--- config.mk ---
export PLATFORM = ihp-sg13g2
export DESIGN_NAME = count_chain_ctrl_flat
export DESIGN_NICKNAME = d
export VERILOG_FILES = /design/src/rtl/count_chain_ctrl_if.sv /design/src/rtl/count_chain_ctrl.sv /design/src/flat_wrapper.sv
export SDC_FILE = /design/constraint.sdc
export NUM_CORES = 1
export LEC_CHECK = 0
export ABC_CLOCK_PERIOD_IN_PS = 1600
export BUFFER_PORTS_ARGS = -buffer_cell sg13g2_buf_4
export CORE_MARGIN = 20
export CORE_UTILIZATION = 40
export DETAILED_ROUTE_END_ITERATION = 7
export GPL_TIMING_DRIVEN = 0
export PLACE_DENSITY = 0.57
export SYNTH_ARGS = -nofsm -noshare
export SYNTH_HDL_FRONTEND = slang
export SYNTH_SLANG_ARGS = --single-unit
export TNS_END_PERCENT = 50
--- constraint.sdc ---
create_clock -name ck -period 1.6 [get_ports ck]
set_clock_uncertainty 0.15 [all_clocks]
set_input_delay 0.08 -clock ck [delete_from_list [all_inputs] [get_ports ck]]
set_output_delay 0.08 -clock ck [all_outputs]
set_load 0.005 [all_outputs]
--- src/rtl/count_chain_ctrl_if.sv ---
// -----------------------------------------------------------------------------
// count_chain_ctrl_if
// Request/response bundle for the cascaded digit counter sequencer.
//   start, stop, clr : single-cycle requests from the controlling logic
//   q                : packed digit values, digit 0 in q[3:0]
//   run              : counter is in the RUN state
//   tc               : one-cycle terminal-count pulse
//   ovf              : sticky overflow flag
// Modports: master (request side), slave (the sequencer).
// -----------------------------------------------------------------------------
interface count_chain_ctrl_if #(
  parameter int DIGITS = 4
);
  logic                start;
  logic                stop;
  logic                clr;
  logic [4*DIGITS-1:0] q;
  logic                run;
  logic                tc;
  logic                ovf;

  modport master (output start, stop, clr, input q, run, tc, ovf);
  modport slave  (input start, stop, clr, output q, run, tc, ovf);
endinterface

--- src/rtl/count_chain_ctrl.sv ---
// -----------------------------------------------------------------------------
// count_chain_ctrl
// Run/hold/clear sequencer for a cascade of 4-bit digit counters, including
// the prescaler and ripple-carry chaining of the digit registers.
// Ports:
//   ck    : system clock, rising edge
//   rst_n : asynchronous active-low reset
//   bus   : count_chain_ctrl_if.slave (start/stop/clr in, q/run/tc/ovf out)
// Parameters: DIGITS (1..8), DIV (>=2), MOD (2..16).
// Configuration macro COUNT_CHAIN_CTRL_WRAP_EN:
//   defined   -> full-range rollover wraps to zero and keeps running.
//   undefined -> full-range rollover freezes at all MOD-1 in the DONE state.
// -----------------------------------------------------------------------------
module count_chain_ctrl #(
  parameter int DIGITS = 4,
  parameter int DIV    = 50,
  parameter int MOD    = 10
) (
  input  logic                    ck,
  input  logic                    rst_n,
  count_chain_ctrl_if.slave       bus
);

  localparam int             DW       = (DIV > 2) ? $clog2(DIV) : 1;
  localparam logic [DW-1:0]  DIV_LAST = DW'(DIV - 1);
  localparam logic [3:0]     DIG_LAST = 4'(MOD - 1);

`ifdef COUNT_CHAIN_CTRL_WRAP_EN
  typedef enum logic [1:0] {
    ST_IDLE = 2'd0,
    ST_RUN  = 2'd1,
    ST_HOLD = 2'd2
  } state_t;
`else
  typedef enum logic [1:0] {
    ST_IDLE = 2'd0,
    ST_RUN  = 2'd1,
    ST_HOLD = 2'd2,
    ST_DONE = 2'd3
  } state_t;
`endif

  state_t              state_q, state_d;
  logic [DW-1:0]       div_q, div_d;
  logic [4*DIGITS-1:0] q_q, q_d;
  logic                run_q, run_d;
  logic                tc_q, tc_d;
  logic                ovf_q, ovf_d;

  logic                tick_s;
  logic                all_max_s;
  logic [4*DIGITS-1:0] q_inc_s;

  assign tick_s = (state_q == ST_RUN) && (div_q == DIV_LAST);

  // Ripple-carry step of the digit chain: a digit advances only when every
  // lower digit sits at MOD-1; all_max_s flags the full-range rollover.
  always_comb begin : carry_chain
    logic c_s;
    c_s     = 1'b1;
    q_inc_s = q_q;
    for (int k = 0; k < DIGITS; k++) begin
      if (c_s) begin
        q_inc_s[4*k +: 4] = (q_q[4*k +: 4] == DIG_LAST) ? 4'd0 : q_q[4*k +: 4] + 4'd1;
      end else begin
        q_inc_s[4*k +: 4] = q_q[4*k +: 4];
      end
      c_s = c_s && (q_q[4*k +: 4] == DIG_LAST);
    end
    all_max_s = c_s;
  end

  // Next-state logic: clr overrides everything, stop masks start.
  always_comb begin
    state_d = state_q;
    div_d   = div_q;
    q_d     = q_q;
    tc_d    = 1'b0;
    ovf_d   = ovf_q;
    if (bus.clr) begin
      state_d = ST_IDLE;
      div_d   = '0;
      q_d     = '0;
      ovf_d   = 1'b0;
    end else begin
      case (state_q)
        ST_IDLE: begin
          if (bus.start && !bus.stop) begin
            state_d = ST_RUN;
            div_d   = '0;
          end else begin
            state_d = ST_IDLE;
          end
        end
        ST_RUN: begin
          div_d = tick_s ? '0 : div_q + DW'(1);
          if (bus.stop) begin
            // A tick landing on the stop edge is dropped; digits stay put.
            state_d = ST_HOLD;
          end else if (tick_s) begin
            tc_d  = all_max_s;
            ovf_d = ovf_q | all_max_s;
`ifdef COUNT_CHAIN_CTRL_WRAP_EN
            q_d   = q_inc_s;
`else
            if (all_max_s) begin
              state_d = ST_DONE;
              q_d     = q_q;
            end else begin
              q_d     = q_inc_s;
            end
`endif
          end else begin
            q_d = q_q;
          end
        end
        ST_HOLD: begin
          // Prescaler phase is kept so resume continues the partial period.
          if (bus.start && !bus.stop) begin
            state_d = ST_RUN;
          end else begin
            state_d = ST_HOLD;
          end
        end
`ifndef COUNT_CHAIN_CTRL_WRAP_EN
        ST_DONE: begin
          state_d = ST_DONE;
        end
`endif
        default: begin
          state_d = ST_IDLE;
        end
      endcase
    end
    run_d = (state_d == ST_RUN);
  end

  // State and datapath registers with asynchronous reset.
  always_ff @(posedge ck or negedge rst_n) begin
    if (!rst_n) begin
      state_q <= ST_IDLE;
      div_q   <= '0;
      q_q     <= '0;
      run_q   <= 1'b0;
      tc_q    <= 1'b0;
      ovf_q   <= 1'b0;
    end else begin
      state_q <= state_d;
      div_q   <= div_d;
      q_q     <= q_d;
      run_q   <= run_d;
      tc_q    <= tc_d;
      ovf_q   <= ovf_d;
    end
  end

  assign bus.q   = q_q;
  assign bus.run = run_q;
  assign bus.tc  = tc_q;
  assign bus.ovf = ovf_q;

endmodule
--- src/flat_wrapper.sv ---
// flat-port wrapper written by rule: the top's interface ports become plain ports
module count_chain_ctrl_flat 
#(
  parameter int DIGITS = 4,
  parameter int DIV    = 50,
  parameter int MOD    = 10
)
  (ck, rst_n, bus_start, bus_stop, bus_clr, bus_q, bus_run, bus_tc, bus_ovf);
  count_chain_ctrl_if #(.DIGITS(DIGITS)) bus_i ();
  input  logic ck;
  input  logic rst_n;
  input wire logic [$bits(bus_i.start)-1:0] bus_start;
  input wire logic [$bits(bus_i.stop)-1:0] bus_stop;
  input wire logic [$bits(bus_i.clr)-1:0] bus_clr;
  output wire logic [$bits(bus_i.q)-1:0] bus_q;
  output wire logic [$bits(bus_i.run)-1:0] bus_run;
  output wire logic [$bits(bus_i.tc)-1:0] bus_tc;
  output wire logic [$bits(bus_i.ovf)-1:0] bus_ovf;
  assign bus_i.start = bus_start;
  assign bus_i.stop = bus_stop;
  assign bus_i.clr = bus_clr;
  assign bus_q = bus_i.q;
  assign bus_run = bus_i.run;
  assign bus_tc = bus_i.tc;
  assign bus_ovf = bus_i.ovf;
  count_chain_ctrl #(.DIGITS(DIGITS), .DIV(DIV), .MOD(MOD)) u_core (.ck(ck), .rst_n(rst_n), .bus(bus_i));
endmodule
==> flow_summary.toml, run 1 <==
[global_route]
grt_start_max_net_pins = 9
grt_first_pass_wirelength_um = 8530
gr-total-overflow = 0
first_global_vias = 1373
antenna_found_initial = 0
grt_util_all_layers = 0.0492

[cts]
ctsRootBufferMaster = "sg13g2_buf_4"
htree_levels = 2
cts.path.max_buffers = 2
clock_sinks = 27
tritoncts_clock_tree = "built"
insertion_delay_ps = 190
cts-buffers-inserted = 5
clk_transition_reported_paths_ps = 50

[route]
final_wirelength_um = 5180
wl_metal2_um = 2830
drc_errors = 0
dr_total_vias = 1342
detailroute.wirelength.metal4_um = 132
drt_pre_antenna_iters = 4
antenna_left = 0
wl_per_cell_um = 24.0
drt_iter0_markers = 63
metal3WireLength_um = 2220
post_drt_via_cell_ratio = 6.21

[final_layout]
area_delta_synth_final_pct = 20.3
final_layout_size_suffix_gt1_frac = 0.199
final_net_count = 222
fin_cells = 216
antennaDiodeCount = 0

[setup_path]
critical_path.endpoint_type = "flip-flop"
critical-path-max-stage-delay_ps = 210
critPathBufInv = 3
critical_path.slowest_cell = "sg13g2_dfrbpq_1"
critPathMaxFanout = 8
path_cells = "nand2b_2, nor4_2, buf_8, buf_2, nand4_1, buf_2, or3_1, a21oi_1"
critical_path_required_ps = 1520
crit_arrival_ps = 1430
critPathKind = "reg -> reg"
critPathMostFrequentCell = "sg13g2_buf_2"
start_kind = "flip-flop"
critical-path-top-delay-family = "simple AND/OR/NAND/NOR gates"

[synthesis]
synth_area_leader_cell = "sg13g2_dfrbpq_1"
synthesis.nets = 178
synth_warnings = 1
dominantRegCellSynth = "sg13g2_dfrbpq_1"
synth_seq_cells = 27
post-synth-top-area-fraction = 0.481
synth.avg_cell_area_um2 = 15.9
synth.top_cells.by_area = "sg13g2_dfrbpq_1 (48%), sg13g2_o21ai_1 (6.3%), sg13g2_a21oi_1 (5.9%)"
post_synth_inst_count = 173
seq_area_frac_synth = 0.481
synth.cell_area_um2 = 2750
yosys.cell_types.count = 31

[sta]
grt_setup_unrepaired = "true"
fanout_violations = 0
setup_viol_count_final = 0
timing_hold_violations_final = 0
fin_worst_hold_slack_ps = 150
worst_slew_pin_slew_ps = 282
maxSlewViolCount = 0
timing.max_slew.rel_slack = 0.887
max_freq_mhz = 658
shortest_period_the_worst_path_allows_ps = 1520
final_cycle_share = 0.949

[place]
dp_hpwl_um = 4020
port_buffers = 23
globalplace.congestion = 0.490
dp_cells = 205

[min_path]
holdCritPathClass = "reg -> reg"

[die]
chipWidth_um = 123
well_tap_count = 0
floorplan.rows = 21
ios = 24
core_area_um2 = 6550
fp.dieH_um = 123
initial_core_util = 0.420
die_area_um2 = 15100

[flow_run]
drv.max_cap_violation_count = 0

[power]
vdd.ir_drop.worst_uv = 4860
power_w = 0.00123
power_per_cell_area_nw_per_um2 = 373
leakage_nw = 218

[status]
status = "finished, final reports clean"
[stage by stage]
stage	instance area, um^2	TNS [ps]	setup slack (ps)	utilization
6_report	3310	0	80.8	0.505
5_1_grt	3310	-50.7	-43.9	0.505
3_5_place_dp	3150	-170	-68.7	0.481
4_1_cts	3290	0	40.8	0.502
3_3_place_gp	3090	0	139	0.471
2_1_floorplan	2750	0	290	-
[path summary, 6_finish.rpt]
path,slack (ps),endpoint,depth (start not counted),startpoint
min in group asynchronous,240,u_core.bus.q[8],3,rst_n
max in group asynchronous,950,u_core.bus.q[14],3,rst_n
worst max register to register,80,u_core.bus.q[10],8,u_core.state_q[1]
worst min register to register,150,u_core.bus.ovf,2,u_core.bus.ovf
worst max-delay path,80,u_core.bus.q[10],8,u_core.state_q[1]
worst min-delay path,150,u_core.bus.ovf,2,u_core.bus.ovf
[placed cells by master (no fill, tap or decap)]
cell / count
sg13g2_a21o_1: 2
sg13g2_a21oi_1: 18
sg13g2_a221oi_1: 1
sg13g2_a22oi_1: 1
sg13g2_and2_1: 6
sg13g2_and3_1: 1
sg13g2_and4_2: 1
sg13g2_buf_1: 9
sg13g2_buf_2: 3
sg13g2_buf_4: 30
sg13g2_buf_8: 1
sg13g2_dfrbpq_1: 27
sg13g2_dlygate4sd3_1: 3
sg13g2_inv_1: 12
sg13g2_mux2_1: 1
sg13g2_nand2_1: 12
sg13g2_nand2_2: 1
sg13g2_nand2b_1: 10
sg13g2_nand2b_2: 2
sg13g2_nand3_1: 4
sg13g2_nand3b_1: 2
sg13g2_nand4_1: 9
sg13g2_nor2_1: 16
sg13g2_nor2b_1: 4
sg13g2_nor3_1: 3
sg13g2_nor3_2: 1
sg13g2_nor4_2: 4
sg13g2_o21ai_1: 19
sg13g2_or2_1: 1
sg13g2_or3_1: 5
sg13g2_or4_1: 2
sg13g2_xnor2_1: 3
sg13g2_xor2_1: 2
[repair_timing]
item	4_1_cts	5_1_grt
hold buffers	3	0
pin swaps	1	1
setup endpoints to repair	4	5
setup buffers	1	1
hold endpoints to repair	3	0
resized for setup	2	1
[per-layer routing]
layer,vias up,GRT usage,share of wire
Metal1,716,-,-
Metal2,599,0.129,0.55
Metal3,27,0.0752,0.43
Metal4,0,0,0.025
Metal5,-,0,0
[logic make-up (layout without fill, tap and decap cells)]
group,count (synthesis),after routing,share of synthesized area
AND/OR/NAND/NOR,84,84,0.302
AO/OA/AOI/OAI,41,41,0.140
flip-flops,27,27,0.481
buffers and inverters,15,58,0.0442
XOR/XNOR,5,5,0.0264
multiplexers,1,1,0.00659
[synthesized netlist by cell type (2+ instances only)]
cell / n
sg13g2_a21o_1: 2
sg13g2_a21oi_1: 18
sg13g2_and2_1: 6
sg13g2_buf_4: 2
sg13g2_dfrbpq_1: 27
sg13g2_inv_1: 11
sg13g2_nand2_1: 13
sg13g2_nand2b_1: 10
sg13g2_nand2b_2: 2
sg13g2_nand3_1: 4
sg13g2_nand3b_1: 2
sg13g2_nand4_1: 9
sg13g2_nor2_1: 16
sg13g2_nor2b_1: 4
sg13g2_nor3_1: 3
sg13g2_nor4_2: 3
sg13g2_o21ai_1: 19
sg13g2_or3_1: 5
sg13g2_or4_1: 2
sg13g2_xnor2_1: 3
sg13g2_xor2_1: 2
[power by group]
part | total, W | internal, W | switching, W
Combinational | 0.0000563 | 0.0000228 | 0.0000335
Sequential | 0.000925 | 0.000919 | 0.00000639
Clock | 0.000253 | 0.000117 | 0.000135
Total | 0.00123 | 0.00106 | 0.000175
[sequential cells by signal, indices dropped and copies added (netlist names)]
name,count
u_core.bus.q,16
u_core.bus.ovf,1
u_core.div_q,6
u_core.state_q,2
u_core.bus.run,1
u_core.bus.tc,1
[cell type report]
cell class | instances | area, um^2
inverters | 11 | 59.9
repair buffers | 37 | 466
clock inverters | 1 | 5.44
multi-input cells | 131 | 1320
plain buffers | 4 | 61.7
fillers | 385 | 3240
flip-flops and latches | 27 | 1320
clock buffers | 5 | 72.6
[worst reg2reg max path: cells and delay by family (launching register included)]
kind            cells  stage delay [ps]
simple gates        4              580
buf+inv             3              380
flops               1              210
compound gates      1               70
Note: power is estimated with default switching activity, not from simulation.
==> inputs of run 2 (changes only) <==
- ABC_AREA: not set -> 1
==> flow_summary.toml, run 2 <==
[cts]
tritoncts_clock_tree = "built"
cts-buffers-inserted = 5
htree_levels = 2
insertion_delay_ps = 190
clock_sinks = 27
clk_transition_reported_paths_ps = 50
cts.path.max_buffers = 2
ctsRootBufferMaster = "sg13g2_buf_4"

[synthesis]
synth_seq_cells = 27
synth.avg_cell_area_um2 = 13.8
post_synth_inst_count = 201
dominantRegCellSynth = "sg13g2_dfrbpq_1"
synth.cell_area_um2 = 2770
post-synth-top-area-fraction = 0.477
synth_area_leader_cell = "sg13g2_dfrbpq_1"
synth.top_cells.by_area = "sg13g2_dfrbpq_1 (48%), sg13g2_nand2_1 (13%), sg13g2_nand3_1 (7.5%)"
synthesis.nets = 206
seq_area_frac_synth = 0.477
synth_warnings = 1
yosys-top-cells-count = "sg13g2_nand2_1 (50), sg13g2_dfrbpq_1 (27), sg13g2_nand3_1 (23), sg13g2_inv_1 (20)"
yosys.cell_types.count = 23
post-synth-top-count-cell = "sg13g2_nand2_1"

[final_layout]
antennaDiodeCount = 0
largest_register_ffs = 16
final_layout_size_suffix_gt1_frac = 0.179
final_net_count = 246
area_delta_synth_final_pct = 17.9
layout.cells.most_common_list = "sg13g2_nand2_1 (50), sg13g2_buf_4 (27), sg13g2_dfrbpq_1 (27)"
mostFrequentLayoutCell = "sg13g2_nand2_1"
final_core_util = 0.496

[sta]
final_cycle_share = 0.933
timing.max_slew.rel_slack = 0.904
timing_hold_violations_final = 0
worst_slew_pin_slew_ps = 241
fanout_violations = 0
setup-tns-final_ps = 0
shortest_period_the_worst_path_allows_ps = 1490
setup_viol_count_final = 0
max_freq_mhz = 670
maxSlewViolCount = 0

[global_route]
gr-total-overflow = 0
first_global_vias = 1435
grt_start_max_net_pins = 9
grt_util_all_layers = 0.0471
antenna_found_initial = 0
grt_first_pass_wirelength_um = 8220

[die]
floorplan.rows = 21
initial_core_util = 0.421
core_area_um2 = 6590
well_tap_count = 0
chipWidth_um = 123
die_area_um2 = 15200
ios = 24
fp.dieH_um = 123

[route]
drc_errors = 0
drt_iter0_markers = 52
dr_total_vias = 1377
final_wirelength_um = 4920
wl_per_cell_um = 20.5
post_drt_via_cell_ratio = 5.74
antenna_left = 0
drt_pre_antenna_iters = 4

[setup_path]
critical_path.endpoint_type = "flip-flop"
critical-path-top-delay-family = "simple AND/OR/NAND/NOR gates"
critical-path-max-stage-delay_ps = 270
critical_path.slowest_cell = "sg13g2_dfrbpq_1"
critPathBufInv = 3
start_kind = "flip-flop"
critPathMaxFanout = 8
crit_arrival_ps = 1420
critPathMostFrequentCell = "sg13g2_nand3_1"
path_cells = "inv_4, nor2_2, nand3_1, nor2_2, nand3_1, nand2_2, buf_8, buf_1, nand3_1, nand2_1"
critPathKind = "reg -> reg"
critical_path_required_ps = 1530

[power]
vdd.ir_drop.worst_uv = 3740
leakage_nw = 220
switchingPower_w = 0.000279
switching_share = 0.189
p_int_w = 0.00120
p_clk_frac = 0.175
pwr-share-comb = 0.125
power_w = 0.00148
power.sequential.fraction = 0.700
power_per_cell_area_nw_per_um2 = 452

[status]
status = "finished, final reports clean"

[place]
port_buffers = 22
dp_hpwl_um = 3950
globalplace.congestion = 0.508

[flow_run]
drv.max_cap_violation_count = 0

[min_path]
holdCritPathClass = "in -> reg"
[run 2: changes by cell type after synthesis, sizes merged, moves of 2 or more]
cell	before	now
nand2	13	55
nand3	4	23
inv	11	24
o21ai	19	8
nand4	9	1
nand2b	12	6
or3	5	0
and2	6	2
nor2	16	20
nor4	4	0
or4	2	0
[run 2: path summary, 6_finish.rpt]
kind | start | end | slack, ps | cells past startpoint
min in group asynchronous | rst_n | u_core.bus.q[8] | 210 | 3
worst max-delay path | u_core.bus.q[0] | u_core.bus.q[14] | 110 | 10
max in group asynchronous | rst_n | u_core.div_q[1] | 970 | 3
worst min register to register | u_core.div_q[2] | u_core.div_q[2] | 160 | 2
worst min-delay path | bus_start | u_core.state_q[0] | 40 | 4
worst max register to register | u_core.bus.q[0] | u_core.bus.q[14] | 110 | 10
[run 2: per-layer routing]
metal   GRT usage  wire, um
Metal2      0.112      2440
Metal3     0.0805      2360
Metal4          0       118
Metal5          0         0
[run 2: cell type report]
class,count,area (um^2)
multi-input cells,147,1270
plain buffers,3,41.7
clock buffers,5,72.6
clock inverters,1,5.44
fillers,401,3320
inverters,24,142
repair buffers,33,417
flip-flops and latches,27,1320
[run 2: cell families (layout without fill, tap and decap cells)]
family,Yosys count,in the layout,share of synthesized area
AOI/OAI and AO/OA,26,26,0.0864
xor gates and xnor gates,5,5,0.0262
buffers and inverters,27,66,0.0661
DFF,27,27,0.477
and+or+nand+nor,116,116,0.344
[run 2: worst min-delay path, stage by stage]
cell            delay, ps
sg13g2_buf_4           60
sg13g2_nand2_1         50
sg13g2_nand2_1         70
sg13g2_and2_1          90
[run 2: stage by stage]
stage / worst slack, ps / std cells / instance area [um^2] / hold WS, ps
2_1_floorplan: 430 / 201 / 2770 / 27.0
3_3_place_gp: 284 / 223 / 3090 / 146
3_5_place_dp: 94.9 / 231 / 3150 / 151
4_1_cts: 84.5 / 239 / 3260 / 24.4
5_1_grt: -3.37 / 240 / 3270 / 43.2
6_report: 108 / 240 / 3270 / 35.3
[run 2: power by group through the flow]
stage          Combinational, W  Sequential [W]  Clock, W
2_1_floorplan         0.0000987         0.00103         0
3_3_place_gp           0.000177         0.00104         0
3_5_place_dp           0.000186         0.00105         0
4_1_cts                0.000188         0.00103  0.000272
5_1_grt                0.000209         0.00104  0.000296
6_report               0.000185         0.00103  0.000259
[run 2: repair_timing]
action / in CTS / in global routing
hold endpoints to repair: 4 / 0
gates resized for setup: 0 / 0
setup buffers: 0 / 1
hold buffers: 2 / 0
endpoints found under the setup margin: 0 / 7
==> inputs of run 3 (changes only) <==
- CELL_PAD_IN_SITES_DETAIL_PLACEMENT: not set -> 0
- CELL_PAD_IN_SITES_GLOBAL_PLACEMENT: not set -> 1
- PLACE_DENSITY: 0.57 -> 0.72
- SKIP_CTS_REPAIR_TIMING: not set -> 1
==> flow_summary.toml, run 3 (synthesis results as in run 2) <==
[die]
die_area_um2 = 15200
core_area_um2 = 6590
initial_core_util = 0.421
chipWidth_um = 123
floorplan.rows = 21
ios = 24
fp.dieH_um = 123
well_tap_count = 0

[min_path]
worst_hold_path.endpoint = "u_core.state_q[0]"
min_path_cells = 4
holdCritPathClass = "in -> reg"
timing.hold.worst.start = "bus_start"

[cts]
cts.path.max_buffers = 2
clock_sinks = 27
htree_levels = 2
cts-buffers-inserted = 5
ctsRootBufferMaster = "sg13g2_buf_4"
insertion_delay_ps = 200
clk_transition_reported_paths_ps = 50
tritoncts_clock_tree = "built"

[setup_path]
crit_arrival_ps = 1350
critical_path_required_ps = 1540
rrSetupSlack_ps = 190
critPathKind = "reg -> reg"
start_kind = "flip-flop"
beginning_of_the_worst_register_to_register_path = "u_core.bus.q[6]"
r2r-end = "u_core.bus.q[10]"
critPathMaxFanout = 8
critical_path.endpoint_type = "flip-flop"
ff2ff_path_depth = 9

[power]
leakage_nw = 217
vdd.ir_drop.worst_uv = 2960
power_per_cell_area_nw_per_um2 = 454

[final_layout]
final_net_count = 248
mostFrequentLayoutCell = "sg13g2_nand2_1"
area_delta_synth_final_pct = 18.5
largest_register_ffs = 16
layout.cells.most_common_list = "sg13g2_nand2_1 (50), sg13g2_buf_4 (27), sg13g2_dfrbpq_1 (26)"
antennaDiodeCount = 0
final_layout_size_suffix_gt1_frac = 0.186
fin_cells = 242

[global_route]
grt_first_pass_wirelength_um = 8270
first_global_vias = 1342
antenna_found_initial = 0
grt_util_all_layers = 0.0485
gr-total-overflow = 0
grt_start_max_net_pins = 9

[sta]
shortest_period_the_worst_path_allows_ps = 1410
timing.max_slew.rel_slack = 0.901
max_freq_mhz = 709
maxSlewViolCount = 0
setup-tns-final_ps = 0
worst_slew_pin_slew_ps = 248
fanout_violations = 0
setup_viol_count_final = 0
final_cycle_share = 0.882
grt_setup_unrepaired = "false"
timing_hold_violations_final = 0

[route]
antenna_left = 0
drt_pre_antenna_iters = 4
drt_iter0_markers = 64
final_wirelength_um = 5150
wl_per_cell_um = 21.3
drc_errors = 0
dr_total_vias = 1373
post_drt_via_cell_ratio = 5.67

[status]
status = "finished, final reports clean"

[flow_run]
drv.max_cap_violation_count = 0

[place]
dp_hpwl_um = 3980
dp_cells = 231
globalplace.congestion = 0.521
port_buffers = 22
run 3: how the worst max path moves through the flow:
stage / start / to / slack (ps) / cells after the start
after floorplan: u_core.bus.q[0] / u_core.bus.q[12] / 430 / 9
after CTS: u_core.bus.q[0] / u_core.bus.q[14] / 80 / 10
final: u_core.bus.q[6] / u_core.bus.q[10] / 190 / 9
after global placement: u_core.bus.q[4] / u_core.bus.q[14] / 290 / 7
after global routing: u_core.bus.q[5] / u_core.bus.q[14] / 30 / 9
after detailed placement: bus_clr / u_core.bus.q[14] / 90 / 10
run 3: per-layer routing:
layer | vias to the layer above | GRT usage | wire length (um)
Metal5 | - | 0 | 0
Metal4 | 0 | 0 | 54
Metal3 | 14 | 0.0784 | 2440
Metal2 | 614 | 0.121 | 2660
Metal1 | 745 | - | -
run 3: per-stage QoR:
stage / total power (W) / worst slack [ps] / util / hold slack (ps) / instance area [um^2]
3_5_place_dp: 0.00123 / 85.9 / 0.478 / 155 / 3150
4_1_cts: 0.00150 / 81.5 / 0.490 / -39.0 / 3230
3_3_place_gp: 0.00122 / 285 / 0.469 / 147 / 3090
6_report: 0.00149 / 189 / 0.498 / 31.1 / 3290
5_1_grt: 0.00156 / 27.3 / 0.498 / 33.2 / 3290
2_1_floorplan: 0.00113 / 430 / - / 27.0 / 2770
run 3: power breakdown:
group / total [W] / internal, W / switching, W
Sequential: 0.00103 / 0.000984 / 0.0000482
Clock: 0.000272 / 0.000118 / 0.000154
Combinational: 0.000187 / 0.0000970 / 0.0000902
run 3: layout make-up:
cell class | instances | area, um^2
multi-input combinational | 147 | 1270
clock buffer | 5 | 72.6
buffer | 3 | 41.7
clock inverter | 1 | 5.44
inverter | 24 | 142
fill | 413 | 3310
sequential | 27 | 1320
timing repair buffer | 35 | 434
run 3: critical path: stages, from the launching register on:
cell and delay (ps):
sg13g2_dfrbpq_1 210, sg13g2_inv_1 70, sg13g2_nand4_1 180, sg13g2_nor2_2 110, sg13g2_nand3_1 170, sg13g2_nand2_2 80, sg13g2_buf_8 80, sg13g2_buf_2 110
sg13g2_nand3_1 90, sg13g2_nand2_1 40
